Note: the PDK is modified. The flow below ran on IHP SG13G2 with a modified .lib file, in which the cells' delays, pin capacitances and power were randomly rescaled. The results are therefore not those of the original IHP SG13G2. The other PDK files (.lef, .gds, wire RC) are unchanged.

**src/rtl/edge_event_fifo_if.sv**
```systemverilog
// Event stream from edge_event_fifo to its consumer.
// It carries the valid/ready handshake and the head event fields.
interface edge_event_fifo_if #(
  parameter int CH_W = 2,
  parameter int TS_W = 8
) ();
  logic            evt_valid;
  logic            evt_ready;
  logic [CH_W-1:0] evt_ch;
  logic            evt_src;
  logic [TS_W-1:0] evt_ts;

  modport master (output evt_valid, evt_ch, evt_src, evt_ts, input evt_ready);
  modport slave  (input evt_valid, evt_ch, evt_src, evt_ts, output evt_ready);
endinterface

```
**src/rtl/edge_event_fifo.sv**
```systemverilog
// Multi-channel rising-edge detector with per-slot timestamps.
// A round-robin arbiter feeds the events into a FIFO that drains over valid/ready.
module edge_event_fifo #(
  parameter int NUM_CH = 4,
  parameter int DEPTH  = 8,
  parameter int TS_W   = 8
) (
  input  logic                   clk,
  input  logic                   rst_n,
  input  logic [NUM_CH-1:0]      a,
  input  logic [NUM_CH-1:0]      b,
  input  logic                   clr,
  edge_event_fifo_if.master      evt,
  output logic [$clog2(DEPTH):0] level,
  output logic                   overflow
);
  localparam int NSLOT  = 2 * NUM_CH;
  localparam int CH_W   = (NUM_CH > 1) ? $clog2(NUM_CH) : 1;
  localparam int SLOT_W = $clog2(NSLOT);
  localparam int AW     = $clog2(DEPTH);
  localparam int LVL_W  = AW + 1;
  localparam int ENT_W  = CH_W + 1 + TS_W;

  logic [TS_W-1:0]   ts;
  logic [NSLOT-1:0]  in_vec, in_q, rise, pending, gnt_vec, drop;
  logic [TS_W-1:0]   ts_slot [NSLOT];
  logic [SLOT_W-1:0] rr_ptr, grant_idx, cand;
  logic              grant, pop;
  logic [ENT_W-1:0]  mem [DEPTH];
  logic [ENT_W-1:0]  head;
  logic [AW-1:0]     wr_ptr, rd_ptr;

  // Slot j = 2*ch + src interleaves a and b of each channel.
  always_comb begin
    in_vec = '0;
    for (int c = 0; c < NUM_CH; c++) begin
      in_vec[2*c]   = a[c];
      in_vec[2*c+1] = b[c];
    end
  end

  assign rise = in_vec & ~in_q;

  // Descending scan so the lowest offset from rr_ptr wins without an early exit.
  always_comb begin
    grant     = 1'b0;
    grant_idx = '0;
    cand      = '0;
    gnt_vec   = '0;
    for (int i = NSLOT - 1; i >= 0; i--) begin
      cand = SLOT_W'((int'(rr_ptr) + i) % NSLOT);
      if (pending[cand] && !clr && (level != LVL_W'(DEPTH))) begin
        grant     = 1'b1;
        grant_idx = cand;
      end
    end
    if (grant) gnt_vec[grant_idx] = 1'b1;
  end

  assign drop = rise & pending & ~gnt_vec;

  always_ff @(posedge clk or negedge rst_n) begin
    if (!rst_n) begin
      ts       <= '0;
      in_q     <= '0;
      pending  <= '0;
      rr_ptr   <= '0;
      overflow <= 1'b0;
      for (int j = 0; j < NSLOT; j++) ts_slot[j] <= '0;
    end else begin
      ts   <= ts + TS_W'(1);
      in_q <= in_vec;
      if (clr) begin
        pending  <= '0;
        rr_ptr   <= '0;
        overflow <= 1'b0;
      end else begin
        pending <= (pending & ~gnt_vec) | rise;
        if (|drop) overflow <= 1'b1;
        if (grant) rr_ptr <= (grant_idx == SLOT_W'(NSLOT - 1)) ? '0 : grant_idx + SLOT_W'(1);
        for (int j = 0; j < NSLOT; j++)
          if (rise[j] && !drop[j]) ts_slot[j] <= ts;
      end
    end
  end

  assign pop = evt.evt_valid & evt.evt_ready;

  // Storage needs no reset: the head is masked to zero while the FIFO is empty.
  always_ff @(posedge clk) begin
    if (grant) mem[wr_ptr] <= {CH_W'(grant_idx >> 1), grant_idx[0], ts_slot[grant_idx]};
  end

  always_ff @(posedge clk or negedge rst_n) begin
    if (!rst_n) begin
      wr_ptr <= '0;
      rd_ptr <= '0;
      level  <= '0;
    end else if (clr) begin
      wr_ptr <= '0;
      rd_ptr <= '0;
      level  <= '0;
    end else begin
      if (grant) wr_ptr <= wr_ptr + AW'(1);
      if (pop)   rd_ptr <= rd_ptr + AW'(1);
      if (grant && !pop)      level <= level + LVL_W'(1);
      else if (!grant && pop) level <= level - LVL_W'(1);
    end
  end

  assign evt.evt_valid = (level != '0);

  always_comb begin
    head = '0;
    if (evt.evt_valid) head = mem[rd_ptr];
  end

  assign evt.evt_ch  = head[ENT_W-1 -: CH_W];
  assign evt.evt_src = head[TS_W];
  assign evt.evt_ts  = head[TS_W-1:0];
endmodule

```
**src/flat_wrapper.sv**
```systemverilog
// flat-port wrapper written by rule: the top's interface ports become plain ports
module edge_event_fifo_flat 
#(
  parameter int NUM_CH = 4,
  parameter int DEPTH  = 8,
  parameter int TS_W   = 8
)
  (clk, rst_n, a, b, clr, level, overflow, evt_evt_valid, evt_evt_ch, evt_evt_src, evt_evt_ts, evt_evt_ready);
  edge_event_fifo_if #(.CH_W(2), .TS_W(TS_W)) evt_i ();
  input  logic clk;
  input  logic rst_n;
  input  logic [NUM_CH-1:0] a;
  input  logic [NUM_CH-1:0] b;
  input  logic clr;
  output logic [$clog2(DEPTH):0] level;
  output logic overflow;
  output wire logic [$bits(evt_i.evt_valid)-1:0] evt_evt_valid;
  output wire logic [$bits(evt_i.evt_ch)-1:0] evt_evt_ch;
  output wire logic [$bits(evt_i.evt_src)-1:0] evt_evt_src;
  output wire logic [$bits(evt_i.evt_ts)-1:0] evt_evt_ts;
  input wire logic [$bits(evt_i.evt_ready)-1:0] evt_evt_ready;
  assign evt_evt_valid = evt_i.evt_valid;
  assign evt_evt_ch = evt_i.evt_ch;
  assign evt_evt_src = evt_i.evt_src;
  assign evt_evt_ts = evt_i.evt_ts;
  assign evt_i.evt_ready = evt_evt_ready;
  edge_event_fifo #(.NUM_CH(NUM_CH), .DEPTH(DEPTH), .TS_W(TS_W)) u_core (.clk(clk), .rst_n(rst_n), .a(a), .b(b), .clr(clr), .evt(evt_i), .level(level), .overflow(overflow));
endmodule
```
**config.mk**
```make
export PLATFORM = ihp-sg13g2
export DESIGN_NAME = edge_event_fifo_flat
export DESIGN_NICKNAME = d
export VERILOG_FILES = /design/src/rtl/edge_event_fifo_if.sv /design/src/rtl/edge_event_fifo.sv /design/src/flat_wrapper.sv
export SDC_FILE = /design/constraint.sdc
export NUM_CORES = 1
export LEC_CHECK = 0
export BUFFER_PORTS_ARGS = -buffer_cell sg13g2_buf_2
export CAP_MARGIN = 20
export CORE_UTILIZATION = 30
export CTS_CLUSTER_DIAMETER = 120
export DETAILED_ROUTE_END_ITERATION = 6
export LIB_FILES = /design/modified/sg13g2_stdcell_typ_1p20V_25C.lib
export PLACE_DENSITY = 0.49
export SYNTH_ARGS = -nofsm -noshare
export SYNTH_HDL_FRONTEND = slang
export SYNTH_SLANG_ARGS = --single-unit
```
**constraint.sdc**
```tcl
create_clock -name clk -period 2.5 [get_ports clk]
set_clock_uncertainty 0.05 [all_clocks]
set_input_delay 0.375 -clock clk [delete_from_list [all_inputs] [get_ports clk]]
set_output_delay 0.375 -clock clk [all_outputs]
set_load 0.02 [all_outputs]
```
**ihp-sg13g2_excerpts/config.mk**
```make
# From ihp-sg13g2/config.mk (excerpt)
# A value set with ?= is a default, which the design's own settings replace.
export DONT_USE_CELLS += \
sg13g2_lgcp_1 \
sg13g2_sighold \
sg13g2_slgcp_1 \
sg13g2_dfrbp_2
export IO_PLACER_V ?= Metal2
export IO_PLACER_H ?= Metal3
export MIN_ROUTING_LAYER    ?= Metal2
export MAX_ROUTING_LAYER    ?= Metal5
```
**ihp-sg13g2_excerpts/tech.lef**
```lef
# From ihp-sg13g2/lef/sg13g2_tech.lef (excerpt)
LAYER Metal1
  TYPE ROUTING ;
  DIRECTION HORIZONTAL ;
  PITCH 0.42 ;
  WIDTH 0.16 ;
END Metal1
LAYER Metal2
  TYPE ROUTING ;
  DIRECTION VERTICAL ;
  PITCH 0.48 ;
  WIDTH 0.20 ;
END Metal2
LAYER Metal3
  TYPE ROUTING ;
  DIRECTION HORIZONTAL ;
  PITCH 0.42 ;
  WIDTH 0.20 ;
END Metal3
LAYER Metal4
  TYPE ROUTING ;
  DIRECTION VERTICAL ;
  PITCH 0.48 ;
  WIDTH 0.20 ;
END Metal4
LAYER Metal5
  TYPE ROUTING ;
  DIRECTION HORIZONTAL ;
  PITCH 0.42 ;
  WIDTH 0.20 ;
END Metal5
# From ihp-sg13g2/lef/sg13g2_stdcell.lef (excerpt)
SITE CoreSite
  CLASS CORE ;
  SIZE 0.48 BY 3.78 ;
END CoreSite
```
**ihp-sg13g2_excerpts/setRC.tcl**
```tcl
# From ihp-sg13g2/setRC.tcl (excerpt)
# kohm/um and pF/um, for estimates until the routed wires are extracted.
set_layer_rc -layer Metal2 -resistance 2.53519E-03 -capacitance 1.69121E-04
set_layer_rc -layer Metal3 -resistance 1.54329E-03 -capacitance 1.82832E-04
set_layer_rc -layer Metal4 -resistance 6.31424E-04 -capacitance 1.66454E-04
set_layer_rc -layer Metal5 -resistance 6.84051E-04 -capacitance 8.57431E-05
set_wire_rc -signal -resistance 2.07259E-03 -capacitance 1.73072E-04
set_wire_rc -clock -resistance 2.48603E-03 -capacitance 1.44812E-04
```
**ihp-sg13g2_excerpts/modified/cells.lib**
```liberty
/* modified .lib: these are not the original PDK's values */
/* Excerpt of the modified library that the flow read. Cells: for some kinds of gate, the type with
   the most instances after synthesis of run 1. Some cells of the worst setup path after synthesis
   of run 1 are included. Delay tables are given for some arcs of that path, cut to the rows and
   columns near its slews and loads. Where several tables fit an arc's edges, the slowest sets its
   delay; tables that set no delay on this path are left out. Further tables are examples, with
   their first few index points only. Other cells, attributes and tables are omitted. */
/* /design/modified/sg13g2_stdcell_typ_1p20V_25C.lib (modified) */
library (sg13g2_stdcell_typ_1p20V_25C) {
  delay_model : table_lookup;
  capacitive_load_unit (1,pf);
  leakage_power_unit : "1pW";
  time_unit : "1ns";
  voltage_unit : "1V";
  input_threshold_pct_fall : 50;
  input_threshold_pct_rise : 50;
  nom_voltage : 1.2;
  output_threshold_pct_fall : 50;
  output_threshold_pct_rise : 50;
  slew_lower_threshold_pct_fall : 20;
  slew_lower_threshold_pct_rise : 20;
  slew_upper_threshold_pct_fall : 80;
  slew_upper_threshold_pct_rise : 80;
  power_lut_template (POWER_7x7ds1) {
    variable_1 : input_transition_time;
    variable_2 : total_output_net_capacitance;
  }
  lu_table_template (TIMING_DELAY_7x7ds1) {
    variable_1 : input_net_transition;
    variable_2 : total_output_net_capacitance;
  }
  power_lut_template (passive_POWER_7x1ds1) {
    variable_1 : input_transition_time;
  }
  cell (sg13g2_a21oi_1) {
    area : 9.072;
    cell_leakage_power : 120.201;
    pin (Y) {
      direction : "output";
      function : "!((A1*A2)+B1)";
    }
    pin (A1) {
      direction : "input";
      capacitance : 0.00397837;
    }
    pin (A2) {
      direction : "input";
      capacitance : 0.00402533;
    }
    pin (B1) {
      direction : "input";
      capacitance : 0.00379934;
    }
  }
  cell (sg13g2_a221oi_1) {
    area : 14.5152;
    pin (Y) {
      direction : "output";
      function : "!((A1*A2)+(B1*B2)+C1)";
      timing () {
        related_pin : "A1";
        timing_sense : negative_unate;
        timing_type : combinational;
        when : "(A2 * B1 * !B2 * !C1)";
        cell_rise (TIMING_DELAY_7x7ds1) {
          index_1 ("0.0186, 0.0966");
          index_2 ("0.001, 0.0234");
          values ( \
            "0.0950431, 0.273541", \
            "0.120272, 0.300642" \
          );
        }
      }
    }
    pin (A1) {
      direction : "input";
      capacitance : 0.00391585;
    }
    pin (A2) {
      direction : "input";
      capacitance : 0.00396326;
    }
    pin (B1) {
      direction : "input";
      capacitance : 0.00386038;
    }
    pin (B2) {
      direction : "input";
      capacitance : 0.00398718;
    }
    pin (C1) {
      direction : "input";
      capacitance : 0.00376979;
    }
  }
  cell (sg13g2_and2_1) {
    area : 9.072;
    cell_leakage_power : 229.809;
    pin (X) {
      direction : "output";
      function : "(A*B)";
    }
    pin (A) {
      direction : "input";
      capacitance : 0.00264426;
    }
    pin (B) {
      direction : "input";
      capacitance : 0.00263756;
    }
  }
  cell (sg13g2_and4_2) {
    area : 16.3296;
    pin (X) {
      direction : "output";
      function : "(A*B*C*D)";
      timing () {
        related_pin : "A";
        timing_sense : positive_unate;
        timing_type : combinational;
        cell_rise (TIMING_DELAY_7x7ds1) {
          index_1 ("0.0186, 0.0966");
          index_2 ("0.001, 0.0468, 0.078");
          values ( \
            "0.103857, 0.176497, 0.210977", \
            "0.127185, 0.199984, 0.234686" \
          );
        }
      }
    }
    pin (A) {
      direction : "input";
      capacitance : 0.00246862;
    }
    pin (B) {
      direction : "input";
      capacitance : 0.00259228;
    }
    pin (C) {
      direction : "input";
      capacitance : 0.00259001;
    }
    pin (D) {
      direction : "input";
      capacitance : 0.00259698;
    }
  }
  cell (sg13g2_buf_1) {
    area : 7.2576;
    cell_leakage_power : 124.658;
    pin (X) {
      direction : "output";
      function : "A";
    }
    pin (A) {
      direction : "input";
      capacitance : 0.00291977;
    }
  }
  cell (sg13g2_buf_4) {
    area : 14.5152;
    pin (X) {
      direction : "output";
      function : "A";
      timing () {
        related_pin : "A";
        timing_sense : positive_unate;
        timing_type : combinational;
        cell_rise (TIMING_DELAY_7x7ds1) {
          index_1 ("0.0186, 0.0966, 0.174, 0.3294");
          index_2 ("0.001, 0.0936");
          values ( \
            "0.0375572, 0.0776302", \
            "0.0596579, 0.100358", \
            "0.0752966, 0.117307", \
            "0.0985885, 0.143443" \
          );
        }
      }
    }
    pin (A) {
      direction : "input";
      capacitance : 0.00477577;
    }
  }
  cell (sg13g2_dfrbpq_1) {
    area : 48.9888;
    cell_leakage_power : 837.246;
    pin (Q) {
      direction : "output";
      function : "IQ";
      timing () {
        related_pin : "CLK";
        timing_sense : non_unate;
        timing_type : rising_edge;
        cell_rise (TIMING_DELAY_7x7ds1) {
          index_1 ("0.0186, 0.0966");
          index_2 ("0.001, 0.0234, 0.039");
          values ( \
            "0.146933, 0.208263, 0.24898", \
            "0.18225, 0.24412, 0.284946" \
          );
        }
      }
    }
    pin (CLK) {
      direction : "input";
      capacitance : 0.00357289;
      internal_power () {
        rise_power (passive_POWER_7x1ds1) {
          index_1 ("0.0186, 0.0966");
          values ( \
            "0.0107154, 0.0103407" \
          );
        }
      }
    }
    pin (D) {
      direction : "input";
      capacitance : 0.00183131;
    }
    pin (RESET_B) {
      direction : "input";
      capacitance : 0.00656179;
    }
    ff (IQ,IQN) {
      clear : "RESET_B'";
      clocked_on : "CLK";
      next_state : "D";
    }
  }
  cell (sg13g2_inv_1) {
    area : 5.4432;
    cell_leakage_power : 68.6735;
    pin (Y) {
      direction : "output";
      function : "!(A)";
      timing () {
        related_pin : "A";
        timing_sense : negative_unate;
        timing_type : combinational;
        cell_rise (TIMING_DELAY_7x7ds1) {
          index_1 ("0.0186, 0.0966, 0.174");
          index_2 ("0.001, 0.0234");
          values ( \
            "0.010488, 0.0432974", \
            "0.020315, 0.0649633", \
            "0.0252242, 0.0821253" \
          );
        }
      }
    }
    pin (A) {
      direction : "input";
      capacitance : 0.00252336;
    }
  }
  cell (sg13g2_mux2_1) {
    area : 18.144;
    cell_leakage_power : 445.874;
    pin (X) {
      direction : "output";
      function : "(!S*A0)+(S*A1)";
      internal_power () {
        related_pin : "S";
        rise_power (POWER_7x7ds1) {
          index_1 ("0.0186, 0.0966, 0.174");
          index_2 ("0.001, 0.0234");
          values ( \
            "0.00889523, 0.00926822", \
            "0.00880572, 0.0091598", \
            "0.00877515, 0.00905984" \
          );
        }
      }
    }
    pin (A0) {
      direction : "input";
      capacitance : 0.00342008;
    }
    pin (A1) {
      direction : "input";
      capacitance : 0.00354807;
    }
    pin (S) {
      direction : "input";
      capacitance : 0.00621188;
    }
  }
  cell (sg13g2_mux2_2) {
    area : 19.9584;
    pin (X) {
      direction : "output";
      function : "(!S*A0)+(S*A1)";
      timing () {
        related_pin : "S";
        timing_sense : negative_unate;
        timing_type : combinational;
        when : "(A0 * !A1)";
        cell_fall (TIMING_DELAY_7x7ds1) {
          index_1 ("0.0186, 0.0966");
          index_2 ("0.001, 0.0468");
          values ( \
            "0.0831792, 0.124048", \
            "0.100525, 0.141525" \
          );
        }
      }
    }
    pin (A0) {
      direction : "input";
      capacitance : 0.00340966;
    }
    pin (A1) {
      direction : "input";
      capacitance : 0.00353658;
    }
    pin (S) {
      direction : "input";
      capacitance : 0.00620188;
    }
  }
  cell (sg13g2_nand2_1) {
    area : 7.2576;
    cell_leakage_power : 95.0574;
    pin (Y) {
      direction : "output";
      function : "!(A*B)";
      timing () {
        related_pin : "A";
        timing_sense : negative_unate;
        timing_type : combinational;
        cell_rise (TIMING_DELAY_7x7ds1) {
          index_1 ("0.0186, 0.0966");
          index_2 ("0.001, 0.0234, 0.039");
          values ( \
            "0.0154482, 0.059065, 0.0884653", \
            "0.0297198, 0.0880688, 0.118518" \
          );
        }
      }
      internal_power () {
        related_pin : "B";
        rise_power (POWER_7x7ds1) {
          index_1 ("0.0186, 0.0966, 0.174");
          index_2 ("0.001, 0.0234, 0.039");
          values ( \
            "0.00161125, 0.00173311, 0.00171273", \
            "0.00148524, 0.00162067, 0.00162496", \
            "0.00158133, 0.00156973, 0.00160038" \
          );
        }
      }
    }
    pin (A) {
      direction : "input";
      capacitance : 0.0031168;
    }
    pin (B) {
      direction : "input";
      capacitance : 0.00321637;
    }
  }
  cell (sg13g2_nor2_1) {
    area : 7.2576;
    cell_leakage_power : 145.945;
    pin (Y) {
      direction : "output";
      function : "!(A+B)";
    }
    pin (A) {
      direction : "input";
      capacitance : 0.00331434;
    }
    pin (B) {
      direction : "input";
      capacitance : 0.00318178;
    }
  }
  cell (sg13g2_nor3_2) {
    area : 16.3296;
    pin (Y) {
      direction : "output";
      function : "!(A+B+C)";
      timing () {
        related_pin : "B";
        timing_sense : negative_unate;
        timing_type : combinational;
        cell_rise (TIMING_DELAY_7x7ds1) {
          index_1 ("0.0186, 0.0966");
          index_2 ("0.001, 0.0468");
          values ( \
            "0.0420534, 0.175107", \
            "0.0580083, 0.194017" \
          );
        }
      }
    }
    pin (A) {
      direction : "input";
      capacitance : 0.00627806;
    }
    pin (B) {
      direction : "input";
      capacitance : 0.00626946;
    }
    pin (C) {
      direction : "input";
      capacitance : 0.00607332;
    }
  }
  cell (sg13g2_o21ai_1) {
    area : 9.072;
    cell_leakage_power : 176.03;
    pin (Y) {
      direction : "output";
      function : "!((A1+A2)*B1)";
      timing () {
        related_pin : "A1";
        timing_sense : negative_unate;
        timing_type : combinational;
        cell_rise (TIMING_DELAY_7x7ds1) {
          index_1 ("0.0186, 0.0966, 0.174");
          index_2 ("0.001, 0.0234");
          values ( \
            "0.0454522, 0.152066", \
            "0.0648368, 0.174102", \
            "0.0774411, 0.19296" \
          );
        }
      }
    }
    pin (A1) {
      direction : "input";
      capacitance : 0.00384357;
    }
    pin (A2) {
      direction : "input";
      capacitance : 0.00380828;
    }
    pin (B1) {
      direction : "input";
      capacitance : 0.00365898;
    }
  }
  cell (sg13g2_or3_1) {
    area : 12.7008;
    pin (X) {
      direction : "output";
      function : "(A+B+C)";
      timing () {
        related_pin : "B";
        timing_sense : positive_unate;
        timing_type : combinational;
        cell_fall (TIMING_DELAY_7x7ds1) {
          index_1 ("0.0186, 0.0966");
          index_2 ("0.001, 0.0234");
          values ( \
            "0.0896749, 0.142166", \
            "0.10939, 0.162069" \
          );
        }
      }
    }
    pin (A) {
      direction : "input";
      capacitance : 0.00241263;
    }
    pin (B) {
      direction : "input";
      capacitance : 0.0023507;
    }
    pin (C) {
      direction : "input";
      capacitance : 0.00223486;
    }
  }
  cell (sg13g2_or4_1) {
    area : 14.5152;
    cell_leakage_power : 171.27;
    pin (X) {
      direction : "output";
      function : "(A+B+C+D)";
    }
    pin (A) {
      direction : "input";
      capacitance : 0.0024067;
    }
    pin (B) {
      direction : "input";
      capacitance : 0.00232235;
    }
    pin (C) {
      direction : "input";
      capacitance : 0.00229188;
    }
    pin (D) {
      direction : "input";
      capacitance : 0.00221553;
    }
  }
  cell (sg13g2_tiehi) {
    area : 7.2576;
    cell_leakage_power : 80.1312;
    pin (L_HI) {
      direction : "output";
      function : "1";
    }
  }
  cell (sg13g2_xnor2_1) {
    area : 14.5152;
    cell_leakage_power : 342.79;
    pin (Y) {
      direction : "output";
      function : "!(A^B)";
      timing () {
        related_pin : "A";
        timing_sense : non_unate;
        timing_type : combinational;
        cell_rise (TIMING_DELAY_7x7ds1) {
          index_1 ("0.0186, 0.0966");
          index_2 ("0.001, 0.0234");
          values ( \
            "0.0386212, 0.132355", \
            "0.0581758, 0.155194" \
          );
        }
      }
    }
    pin (A) {
      direction : "input";
      capacitance : 0.00640884;
    }
    pin (B) {
      direction : "input";
      capacitance : 0.00580067;
    }
  }
}
```
(results with the modified .lib)
==> Cells and area after synthesis of run 1, for the excerpt's cell types <==
{ "synth_cell_usage": {"columns": ["cell_type", "n", "total_area_um2"], "rows": [
  ["dfrbpq_1", 190, 9307.9],
  ["mux2_1", 151, 2739.7],
  ["nand2_1", 63, 457.2],
  ["buf_1", 55, 399.2],
  ["o21ai_1", 39, 353.8],
  ["nor2_1", 38, 275.8],
  ["a21oi_1", 36, 326.6],
  ["and2_1", 20, 181.4],
  ["inv_1", 17, 92.5],
  ["a221oi_1", 8, 116.1],
  ["xnor2_1", 8, 116.1],
  ["buf_4", 6, 87.1],
  ["nor3_2", 2, 32.7],
  ["or4_1", 2, 29.0],
  ["mux2_2", 1, 20.0],
  ["and4_2", 1, 16.3],
  ["or3_1", 1, 12.7],
  ["tiehi", 1, 7.3],
  ["types not in the excerpt (20)", 218, 3497.7],
  ["all cells", 857, 18069.1]
]} }

==> Cell delays on the worst setup path before layout of run 1 <==
No wires, ideal clock.
{ "synth_launch": {"kind": "reg2reg", "launch_clock_arrival_ns": 0.0000} }
{ "synth_arcs": {"columns": ["cell_type", "arc", "edge_in_out", "input_slew_ns", "fanout", "load_cap_pF", "arc_delay_ns"], "rows": [
  ["dfrbpq_1", "CLK->Q", "rise->rise", 0.0000, 1, 0.0112, 0.1665],
  ["buf_8", "A->X", "rise->rise", 0.0530, 7, 0.0309, 0.0447],
  ["mux2_2", "S->X", "rise->fall", 0.0161, 6, 0.0219, 0.1013],
  ["a221oi_1", "A1->Y", "fall->rise", 0.0337, 3, 0.0098, 0.1702],
  ["and3_2", "C->X", "rise->rise", 0.1694, 3, 0.0114, 0.1439],
  ["a221oi_1", "A2->Y", "rise->fall", 0.0376, 1, 0.0023, 0.0616],
  ["or3_1", "B->X", "fall->fall", 0.0568, 2, 0.0070, 0.1134],
  ["a221oi_1", "A2->Y", "fall->rise", 0.0323, 1, 0.0050, 0.1419],
  ["buf_4", "A->X", "rise->rise", 0.1188, 10, 0.0627, 0.0915],
  ["and4_2", "A->X", "rise->rise", 0.0424, 3, 0.0112, 0.1271],
  ["nor2_1", "B->Y", "rise->fall", 0.0430, 1, 0.0063, 0.0277],
  ["nor3_2", "B->Y", "fall->rise", 0.0210, 1, 0.0050, 0.0541],
  ["buf_4", "A->X", "rise->rise", 0.0474, 8, 0.0502, 0.0671],
  ["mux2_1", "S->X", "rise->fall", 0.0352, 1, 0.0018, 0.0771]
]} }
{ "synth_capture": {"arrival_time_ns": 1.3880, "t_required_ns": 2.3403, "slack_ns": 0.9522} }

(results with the modified .lib)
==> out/results.md, run 1 <==
| Result | Reported | Unit |
| --- | --- | --- |
| Status | complete, but fails checks | - |
| Failing checks | max-fanout violations | - |
| Library cell with the largest summed area after synthesis | dfrbpq_1 | - |
| Die Ht | 280.4 | um |
| Endpoint required time on the critical path | 2540 | ps |
| Clock sink count | 190 | - |
| Root buffer cell | buf_8 | - |
| Pleak | 3548 | nW |
| Setup violators final | 0 | - |
| Final-layout setup total negative slack | 0 | ps |
| Standard-cell rows | 64 | - |
| Yosys warns | 1 | - |
| Clock slew seen by the registers of the worst setup and hold paths | 20 | ps |
| Number of max-slew violations in the final report | 0 | - |
| Antenna-violating nets left | 0 | - |
| Category of the most critical setup path | flop to flop | - |
| Final routed DRC violation total | 0 | - |
| VDD IR-drop max | 9.712 | mV |
| Min-Delay Startpoint | b[1] | - |
| Post-Syn Area per Cell | 21.08 | um^2 |
| Die W | 280.4 | um |
| Post-detailed-route via-to-cell ratio | 6.475 | - |
| Sequential cell area fraction in the yosys report | 51.51 | % |
| Count of antenna diodes in the layout | 0 | - |
| Well Taps | 0 | - |
| Startpoint type of the worst setup path | flop | - |
| Power spent charging and discharging nets | 3.960 | mW |
| Number of antenna violations at the first check in global routing | 0 | - |
| Critical path startpoint | u_core.rr_ptr[1] | - |
| Post-layout minimum cycle time | 2125 | ps |
| Unrepaired setup endpoints after global routing | no | - |
| Number of nets in the finished design | 1,037 | - |
| Final Hold Violating Endpoints | 0 | - |
| Overall track demand over capacity in global routing | 5.746 | % |
| Initial Utilization | 30.51 | % |
| # placed instances | 974 | - |
| Cts bufs inserted | 49 | - |
| Pins over their fanout limit | 1 | - |
| Congestion Overflow GR | 0 | - |
| Area of the mapped netlist | 18,070 | um^2 |
| Dpl hpwl | 24,550 | um |
| Max-cap check violation count | 0 | - |
| Clock latency on the worst-skew pair | 200 | ps |
| Portion of total power attributed to sequential cells | 41.7 | % |
| H-tree depth | 5 | - |
| Slew @ Worst Pin | 618.0 | ps |
| Number of setup buffers added after CTS | 0 | - |
| Leading post-synthesis cells by cell area | dfrbpq_1, mux2_1, mux4_1 | - |
| Number of top-level pins | 29 | - |
| Number of DRC markers in iteration 0 | 344 | - |
| Fill count | 3,725 | - |
| Net switching share of the total power | 30.80 | % |
| Post-CTS Resized | 0 | - |
| Post-placement worst setup slack | 347.9 | ps |
| Most used standard cell by instance count after synthesis | dfrbpq_1 | - |
| GPL Wtd Cong | 0.4487 | - |
| Routed wire length | 33,550 | um |
| Period utilisation layout | 84.99 | % |
| Setup slack of the critical path after layout | 375.1 | ps |
| Cell Int Power | 8.894 | mW |
| Max Root-Sink Buffers | 3 | - |
| Number of synthesized register bits | 190 | - |
| Via count of the routed design | 6,637 | - |
| Number of distinct standard cells referenced by the synthesized netlist | 38 | - |
| Core box area | 59,220 | um^2 |
| Largest net degree at the start of global routing | 17 | - |
| Number of non-filler instances in the completed layout | 1,025 | - |
| Highest net fanout along the worst path | 8 | - |
| Port Buf Inserts | 28 | - |
| Clock network fraction of total power | 21.9 | % |
| Startpoint of the worst register-to-register path | u_core.rr_ptr[1] | - |
| Clock tree from TritonCTS | built | - |
| Count of mapped cells out of synthesis | 857 | - |
| Hold_buf cts | 0 | - |
| Number of detailed-route iterations in the first pass | 4 | - |
| Fraction of layout cells with a size suffix above 1 | 9.268 | % |
| First-pass GRT wire length | 51,960 | um |
| Cell area power density | 631.4 | nW/um^2 |
| Post-layout power | 12.86 | mW |
| Tightest Hold Check Type | input pin to flop | - |
| Arrival @ worst endpoint | 2160 | ps |
| Cell types with the highest counts after synthesis | dfrbpq_1, mux2_1, nand2_1 | - |
| Total Die Area | 78,640 | um^2 |
| Relative slew margins | 75.35 | % |
| Wire per inst | 32.73 | um |
| Combinational share of power | 36.5 | % |
| Post-synth top area share | 51.51 | % |
| Sort of element at the end of the critical path | flop | - |
| Via count of the first global-routing pass | 7,348 | - |
| Most used DFF post-synth | dfrbpq_1 | - |
| Area growth from synthesis to final layout | 12.69 | % |
| Highest Clock Rate | 470.6 | MHz |
[cells in the final DEF (no fill, tap or decap), types with 9 or more instances in the layout]
cell type	n
nor2_1	38
a22oi_1	13
o21ai_1	39
and2_1	20
nand2b_1	24
nand2_1	63
tiehi	88
mux2_1	151
nand4_1	13
mux4_1	43
dfrbpq_1	190
buf_8	33
buf_2	33
buf_16	16
a21o_1	13
a21oi_1	36
buf_1	89
nand3b_1	9
nand3_1	20
nor2b_1	18
inv_1	17
[final cells by class]
type	instances	area [um^2]	area share, %
clock buffers	51	1522	7.476
multi-input cells	558	7860	38.60
flip-flops and latches	190	9308	45.71
tie cells	88	638.7	3.136
inverters	17	92.53	0.4544
repair buffers	121	941.7	4.624
[worst paths after layout]
path / depth (start not counted) / slack (ps) / endpoint
worst max-delay path: 12 / 380 / u_core.mem[2][1]
worst min-delay path: 1 / 190 / u_core.in_q[3]
worst max register to register: 12 / 380 / u_core.mem[2][1]
worst min register to register: 2 / 190 / u_core.mem[5][9]
max in group asynchronous: 5 / 1620 / u_core.level[2]
min in group asynchronous: 1 / 290 / u_core.ts_slot[42]
[per-layer routing]
layer / GRT usage (%) / up-vias / wire, um
Metal1: - / 3492 / -
Metal2: 13.41 / 3074 / 17180
Metal3: 9.865 / 71 / 15920
Metal4: 0.005472 / 0 / 453
Metal5: 0 / - / 0
[cell families after synthesis]
kind of cell	after synthesis	synth area share (%)
other	1	0.04017
multiplexers	195	24.34
AND/OR/NAND/NOR	237	11.69
flip-flops	190	51.51
XOR/XNOR	13	1.044
buffers and inverters	108	4.950
AO/OA/AOI/OAI	113	6.424
[per-stage QoR]
stage	hold slack (ps)	utilization, %	cell area [um^2]
final	188.5	34.38	20360
after floorplan	180.2	-	18700
after global routing	171.7	34.38	20360
after global placement	188.1	31.81	18840
after detailed placement	191.2	31.81	18840
after CTS	178.1	34.38	20360
[worst max-delay path: stages (launching register included)]
cell and delay [ps]:
dfrbpq_1 260, mux2_2 140, a221oi_1 230, and3_2 160
a221oi_1 90, or3_1 120, a221oi_1 240, buf_1 90
buf_1 120, buf_1 170, mux4_1 150, mux2_1 120
mux2_1 70
[power by group through the flow]
stage | combinational [mW] | clock, mW | sequential, mW
finish | 4.69 | 2.81 | 5.36
global route | 5.13 | 2.98 | 5.43
CTS | 4.74 | 2.85 | 5.37
global placement | 4.74 | 0 | 5.39
floorplan | 3.92 | 0 | 5.24
detailed placement | 4.72 | 0 | 5.39
[flip-flops by register name, summed over array words and instances (netlist names)]
register / count
u_core.rr_ptr: 3
u_core.rd_ptr: 3
u_core.in_q: 8
u_core.wr_ptr: 3
u_core.pending: 8
u_core.ts_slot: 64
u_core.ts: 8
u_core.mem: 88
u_core.level: 4
u_core.overflow: 1
Note: power is estimated with default switching activity, not from simulation.
==> run 2, diff against run 1 <==
clock period = 2 ns   (was 2.5 ns; I/O delays follow)
(results with the modified .lib)
==> out/results.md, run 2 (synthesis results as in run 1) <==
| Result | Reported | Unit | Delta |
| --- | --- | --- | --- |
| Standard-cell rows | 64 | - | unchanged |
| Category of the most critical setup path | flop to flop | - | unchanged |
| Setup violators final | 0 | - | unchanged |
| RR Endpoint | u_core.ts_slot[22] | - | was u_core.mem[2][1] |
| Largest net degree at the start of global routing | 17 | - | unchanged |
| Number of antenna violations at the first check in global routing | 0 | - | unchanged |
| Terminating pin of the worst hold path | u_core.in_q[3] | - | unchanged |
| Buffer and inverter count on the worst path | 7 | - | was 3 |
| Arrival @ worst endpoint | 1870 | ps | was 2160 ps |
| Period utilisation layout | 91.51 | % | was 84.99% |
| Hold_buf cts | 0 | - | unchanged |
| Largest reg by FF count | u_core.mem | - | unchanged |
| WHS Path Cells | 1 | - | unchanged |
| Tightest Hold Check Type | input pin to flop | - | unchanged |
| Post-layout power | 16.25 | mW | was 12.86 mW |
| Final hold slack | 111.4 | ps | was 188.5 ps |
| Most common cell after layout, fill and taps aside | dfrbpq_1 | - | unchanged |
| Post-layout minimum cycle time | 1830 | ps | was 2125 ps |
| Die W | 280.4 | um | unchanged |
| Unrepaired setup endpoints after global routing | no | - | unchanged |
| Well Taps | 0 | - | unchanged |
| Cell at the slowest stage of the critical path | dfrbpq_1 | - | unchanged |
| Routed wl Metal3 | 16,530 | um | was 15,920 um |
| Status | complete, but fails checks | - | unchanged |
| Final Hold Violating Endpoints | 0 | - | unchanged |
| Largest stage delay, worst path | 170 | ps | was 260 ps |
| Congestion Overflow GR | 0 | - | unchanged |
| GPL Wtd Cong | 0.4645 | - | was 0.4487 |
| Final routed DRC violation total | 0 | - | unchanged |
| Failing checks | max-fanout violations | - | unchanged |
| Area growth from synthesis to final layout | 13.53 | % | was 12.69% |
| Clock sink count | 190 | - | unchanged |
| Total length of routed Metal4 wires | 314 | um | was 453 um |
| Wire per inst | 32.71 | um | was 32.73 um |
| Dpl hpwl | 24,920 | um | was 24,550 um |
| Dominant delay contributor by cell family on the critical path | buffers and inverters | - | was compound AO/OA/AOI/OAI gates |
| Via count of the first global-routing pass | 7,430 | - | was 7,348 |
| # placed instances | 986 | - | was 974 |
| Relative slew margins | 81.30 | % | was 75.35% |
| H-tree depth | 5 | - | unchanged |
| Count of antenna diodes in the layout | 0 | - | unchanged |
| Routed wire length | 33,920 | um | was 33,550 um |
| Critical path, cell by cell | buf_1 -> buf_1 -> buf_1 -> inv_1 -> nand3b_1 -> and4_1 -> a221oi_1 -> or3_1 -> a221oi_1 -> buf_2 -> buf_2 -> and4_2 -> nor2_1 -> nor3_2 -> buf_2 -> mux2_1 | - | was mux2_2 -> a221oi_1 -> and3_2 -> a221oi_1 -> or3_1 -> a221oi_1 -> buf_1 -> buf_1 -> buf_1 -> mux4_1 -> mux2_1 -> mux2_1 |
| Pleak | 3534 | nW | was 3548 nW |
| VDD IR-drop max | 7.751 | mV | was 9.712 mV |
| Min-Delay Startpoint | b[1] | - | unchanged |
| First-pass GRT wire length | 52,180 | um | was 51,960 um |
| Setup slack, reg-to-reg | 170 | ps | was 380 ps |
| Antenna-violating nets left | 0 | - | unchanged |
| Number of max-slew violations in the final report | 0 | - | unchanged |
| Die Ht | 280.4 | um | unchanged |
| Max-cap check violation count | 0 | - | unchanged |
| Metal2 wire length | 17,070 | um | was 17,180 um |
| Cell area power density | 792.0 | nW/um^2 | was 631.4 nW/um^2 |
| Number of top-level pins | 29 | - | unchanged |
| Post-detailed-route via-to-cell ratio | 6.453 | - | was 6.475 |
| Slew @ Worst Pin | 469.0 | ps | was 618.0 ps |
| Overall track demand over capacity in global routing | 5.789 | % | was 5.746% |
| Fraction of layout cells with a size suffix above 1 | 10.99 | % | was 9.268% |
| Cts bufs inserted | 49 | - | unchanged |
| Max Root-Sink Buffers | 3 | - | unchanged |
| Via count of the routed design | 6,692 | - | was 6,637 |
| Number of DRC markers in iteration 0 | 364 | - | was 344 |
| Highest Clock Rate | 546.4 | MHz | was 470.6 MHz |
| Final-layout setup total negative slack | 0 | ps | unchanged |
| Number of setup buffers added after CTS | 0 | - | unchanged |
| Largest registers in the final layout | u_core.mem: 88 flops, u_core.ts_slot: 64 flops | - | unchanged |
| Clock latency on the worst-skew pair | 200 | ps | about the same |
| Number of nets in the finished design | 1,049 | - | was 1,037 |
| Port Buf Inserts | 28 | - | unchanged |
| Startpoint of the worst register-to-register path | u_core.rr_ptr[1] | - | unchanged |
| Root buffer cell | buf_8 | - | unchanged |
| Highest-count cells in the layout ignoring fill and taps | dfrbpq_1, mux2_1, tiehi | - | was dfrbpq_1, mux2_1, buf_1 |
| Startpoint type of the worst setup path | flop | - | unchanged |
| Highest net fanout along the worst path | 8 | - | unchanged |
| Top layer in use | Metal4 | - | unchanged |
| Sort of element at the end of the critical path | flop | - | unchanged |
| Clock tree from TritonCTS | built | - | unchanged |
| Number of non-filler instances in the completed layout | 1,037 | - | was 1,025 |
| Depth of the worst register-to-register path | 16 | - | was 12 |
| Initial Utilization | 30.51 | % | unchanged |
| Pins over their fanout limit | 1 | - | unchanged |
| Total Die Area | 78,640 | um^2 | unchanged |
| Post-CTS Resized | 0 | - | unchanged |
| Largest register FFs | 88 | - | unchanged |
| Endpoint required time on the critical path | 2040 | ps | was 2540 ps |
| Number of detailed-route iterations in the first pass | 4 | - | unchanged |
| Core box area | 59,220 | um^2 | unchanged |
| Clock slew seen by the registers of the worst setup and hold paths | 20 | ps | about the same |
==> run 2: how the worst max path moves through the flow <==
stage,slack [ps],to,start,cells after the start
after floorplan,450,u_core.ts_slot[20],u_core.rr_ptr[1],13
after global placement,180,u_core.mem[0][0],u_core.rr_ptr[1],12
after detailed placement,160,u_core.mem[3][0],u_core.rr_ptr[2],11
after CTS,160,u_core.mem[6][0],u_core.rr_ptr[2],11
after global routing,3,u_core.ts_slot[22],u_core.rr_ptr[1],16
final,170,u_core.ts_slot[22],u_core.rr_ptr[1],16
==> run 2: layout make-up <==
| cell class | count | area (um^2) |
|---|---|---|
| multi-input combinational | 558 | 7860 |
| inverter | 17 | 92.53 |
| timing repair buffer | 133 | 1092 |
| sequential | 190 | 9308 |
| fill | 3721 | 38710 |
| clock buffer | 51 | 1522 |
| tie | 88 | 638.7 |
==> run 2: per-layer routing <==
layer / global-route usage [%] / up-vias
Metal3: 10.28 / 68
Metal2: 13.10 / 3109
Metal1: - / 3515
Metal5: 0 / -
Metal4: 0 / 0
==> run 2: per-stage QoR <==
step	area, um^2	utilization [%]	worst slack (ps)
finish	20510	34.64	169.7
global route	20510	34.64	2.648
CTS	20510	34.64	159.1
detailed placement	18990	32.07	161.4
global placement	18990	32.07	183.8
floorplan	18700	-	452.2
==> run 2: power breakdown <==
part           total (mW)  switching, mW  internal [mW]
Sequential           6.69          0.408           6.28
Combinational        6.03           3.21           2.82
Clock                3.53           1.45           2.08
==> run 3, diff against run 2 <==
BUFFER_PORTS_ARGS = -buffer_cell sg13g2_buf_1   (was -buffer_cell sg13g2_buf_2)
(results with the modified .lib)
==> out/results.md, run 3 (synthesis results as in run 1) <==
| Result | Reported | Unit | Delta |
| --- | --- | --- | --- |
| Tightest Hold Check Type | input pin to flop | - | unchanged |
| Post-layout minimum cycle time | 1867 | ps | was 1830 ps |
| Unrepaired setup endpoints after global routing | no | - | unchanged |
| # placed instances | 986 | - | unchanged |
| Die Ht | 280.4 | um | unchanged |
| Clock tree from TritonCTS | built | - | unchanged |
| Initial Utilization | 30.51 | % | unchanged |
| Endpoint required time on the critical path | 2050 | ps | was 2040 ps |
| Pleak | 3539 | nW | was 3534 nW |
| Via count of the first global-routing pass | 7,309 | - | was 7,430 |
| GPL Wtd Cong | 0.4595 | - | was 0.4645 |
| Via count of the routed design | 6,726 | - | was 6,692 |
| Post-detailed-route via-to-cell ratio | 6.480 | - | was 6.453 |
| Fraction of layout cells with a size suffix above 1 | 8.382 | % | was 10.99% |
| Number of detailed-route iterations in the first pass | 4 | - | unchanged |
| Highest-count cells in the layout ignoring fill and taps | dfrbpq_1, mux2_1, buf_1 | - | was dfrbpq_1, mux2_1, tiehi |
| Number of non-filler instances in the completed layout | 1,038 | - | was 1,037 |
| Highest net fanout along the worst path | 8 | - | unchanged |
| Routed wire length | 33,690 | um | was 33,920 um |
| Slew @ Worst Pin | 380.6 | ps | was 469.0 ps |
| Wire per inst | 32.46 | um | was 32.71 um |
| Most common cell after layout, fill and taps aside | dfrbpq_1 | - | unchanged |
| Area growth from synthesis to final layout | 13.24 | % | was 13.53% |
| Clock sink count | 190 | - | unchanged |
| Total Die Area | 78,640 | um^2 | unchanged |
| Category of the most critical setup path | flop to flop | - | unchanged |
| Largest register FFs | 88 | - | unchanged |
| Cell area power density | 789.2 | nW/um^2 | was 792.0 nW/um^2 |
| VDD IR-drop max | 8.944 | mV | was 7.751 mV |
| Pins over their fanout limit | 1 | - | unchanged |
| Highest Clock Rate | 535.7 | MHz | was 546.4 MHz |
| Max-cap check violation count | 0 | - | unchanged |
| Relative slew margins | 84.82 | % | was 81.30% |
| Setup slack of the critical path after layout | 133.4 | ps | was 169.7 ps |
| Largest registers in the final layout | u_core.mem: 88 flops, u_core.ts_slot: 64 flops | - | unchanged |
| Sort of element at the end of the critical path | flop | - | unchanged |
| Die W | 280.4 | um | unchanged |
| Placed standard-cell area | 18,930 | um^2 | was 18,990 um^2 |
| Failing checks | max-fanout violations | - | unchanged |
| Count of antenna diodes in the layout | 0 | - | unchanged |
| Largest stage delay, worst path | 230 | ps | was 170 ps |
| Number of nets in the finished design | 1,050 | - | was 1,049 |
| Cell at the slowest stage of the critical path | dfrbpq_1 | - | unchanged |
| Critical path, cell by cell | buf_1 -> buf_1 -> inv_1 -> nand3b_1 -> and4_1 -> a221oi_1 -> or3_1 -> a221oi_1 -> buf_1 -> buf_2 -> buf_2 -> mux4_1 -> mux2_1 -> mux2_1 | - | was buf_1 -> buf_1 -> buf_1 -> inv_1 -> nand3b_1 -> and4_1 -> a221oi_1 -> or3_1 -> a221oi_1 -> buf_2 -> buf_2 -> and4_2 -> nor2_1 -> nor3_2 -> buf_2 -> mux2_1 |
| Max Root-Sink Buffers | 3 | - | unchanged |
| Standard-cell rows | 64 | - | unchanged |
| H-tree depth | 5 | - | unchanged |
| Multi-input gate area in the final layout | 7860 | um^2 | unchanged |
| Number of DRC markers in iteration 0 | 335 | - | was 364 |
| Final routed DRC violation total | 0 | - | unchanged |
| Design area | 20,460 | um^2 | was 20,510 um^2 |
| Number of max-slew violations in the final report | 0 | - | unchanged |
| Overall track demand over capacity in global routing | 5.739 | % | was 5.789% |
| Port Buf Inserts | 28 | - | unchanged |
| Most used cell, CP | buf_1 | - |  |
| Arrival @ worst endpoint | 1920 | ps | was 1870 ps |
| Congestion Overflow GR | 0 | - | unchanged |
| Cts bufs inserted | 49 | - | unchanged |
| Total area of sequential cells | 9308 | um^2 | unchanged |
| Post-placement worst setup slack | 110.8 | ps | was 161.4 ps |
| Largest reg by FF count | u_core.mem | - | unchanged |
| Clock latency on the worst-skew pair | 200 | ps | about the same |
| Number of top-level pins | 29 | - | unchanged |
| Status | complete, but fails checks | - | unchanged |
| Startpoint type of the worst setup path | flop | - | unchanged |
| Clock slew seen by the registers of the worst setup and hold paths | 20 | ps | about the same |
| Root buffer cell | buf_8 | - | unchanged |
| Period utilisation layout | 93.33 | % | was 91.51% |
| Dominant delay contributor by cell family on the critical path | buffers and inverters | - | unchanged |
| First-pass GRT wire length | 51,440 | um | was 52,180 um |
| Core box area | 59,220 | um^2 | unchanged |
| Largest net degree at the start of global routing | 17 | - | unchanged |
| Buffer and inverter count on the worst path | 6 | - | was 7 |
| Dpl hpwl | 24,550 | um | was 24,920 um |
| Well Taps | 0 | - | unchanged |
| Final Hold Violating Endpoints | 0 | - | unchanged |
| Number of antenna violations at the first check in global routing | 0 | - | unchanged |
| Hold_buf cts | 0 | - | unchanged |
| Fill count | 3,709 | - | was 3,721 |
| Final design utilization | 34.55 | % | was 34.64% |
| Setup violators final | 0 | - | unchanged |
| Antenna-violating nets left | 0 | - | unchanged |
| Final-layout setup total negative slack | 0 | ps | unchanged |
==> run 3: changes by cell type in the layout (fill, tap and decap cells not counted) <==
cell	change
buf_1	+28
buf_2	-27
buf_4	+1
buf_8	-1
==> run 3: repair_timing <==
action | CTS | global route
endpoints found under the hold margin | 0 | 0
setup endpoints to repair | 0 | 2
setup buffers | 0 | 1
resized for setup | 0 | 2
==> run 3: where the power goes <==
| part | switching (mW) | internal (mW) |
|---|---|---|
| registers | 0.419 | 6.28 |
| clock network | 1.44 | 2.08 |
| logic | 3.15 | 2.78 |
| total | 5.00 | 11.1 |
==> run 3: cell type report <==
class,count,share of cell area [%]
Timing Repair Buffer,134,5.090
Tie cell,88,3.121
Multi-Input combinational cell,558,38.41
Inverter,17,0.4522
Clock buffer,51,7.439
Sequential cell,190,45.49
==> run 3: worst paths after layout <==
check                                 start  slack (ps)            endpoint  depth (start not counted)
min                                    b[1]         110      u_core.in_q[3]                          1
max                        u_core.rr_ptr[1]         130    u_core.mem[5][7]                         14
min reg2reg                u_core.mem[5][9]         200    u_core.mem[5][9]                          2
max in group asynchronous             rst_n        1170      u_core.in_q[6]                          4
max reg2reg                u_core.rr_ptr[1]         130    u_core.mem[5][7]                         14
min in group asynchronous             rst_n         310  u_core.ts_slot[35]                          1
==> run 3: layer usage <==
layer / wire [um] / vias to the layer above / track usage, %
Metal1: - / 3524 / -
Metal2: 17160 / 3114 / 13.29
Metal3: 15970 / 84 / 9.948
Metal4: 547 / 4 / 0
Metal5: 11 / - / 0
==> run 3: stage by stage <==
step | power [mW] | hold WS, ps
2_1_floorplan | 11.45 | 180.2
3_3_place_gp | 12.73 | 187.6
3_5_place_dp | 12.70 | 192.8
4_1_cts | 16.27 | 92.58
5_1_grt | 17.00 | 89.81
6_report | 16.15 | 109.4
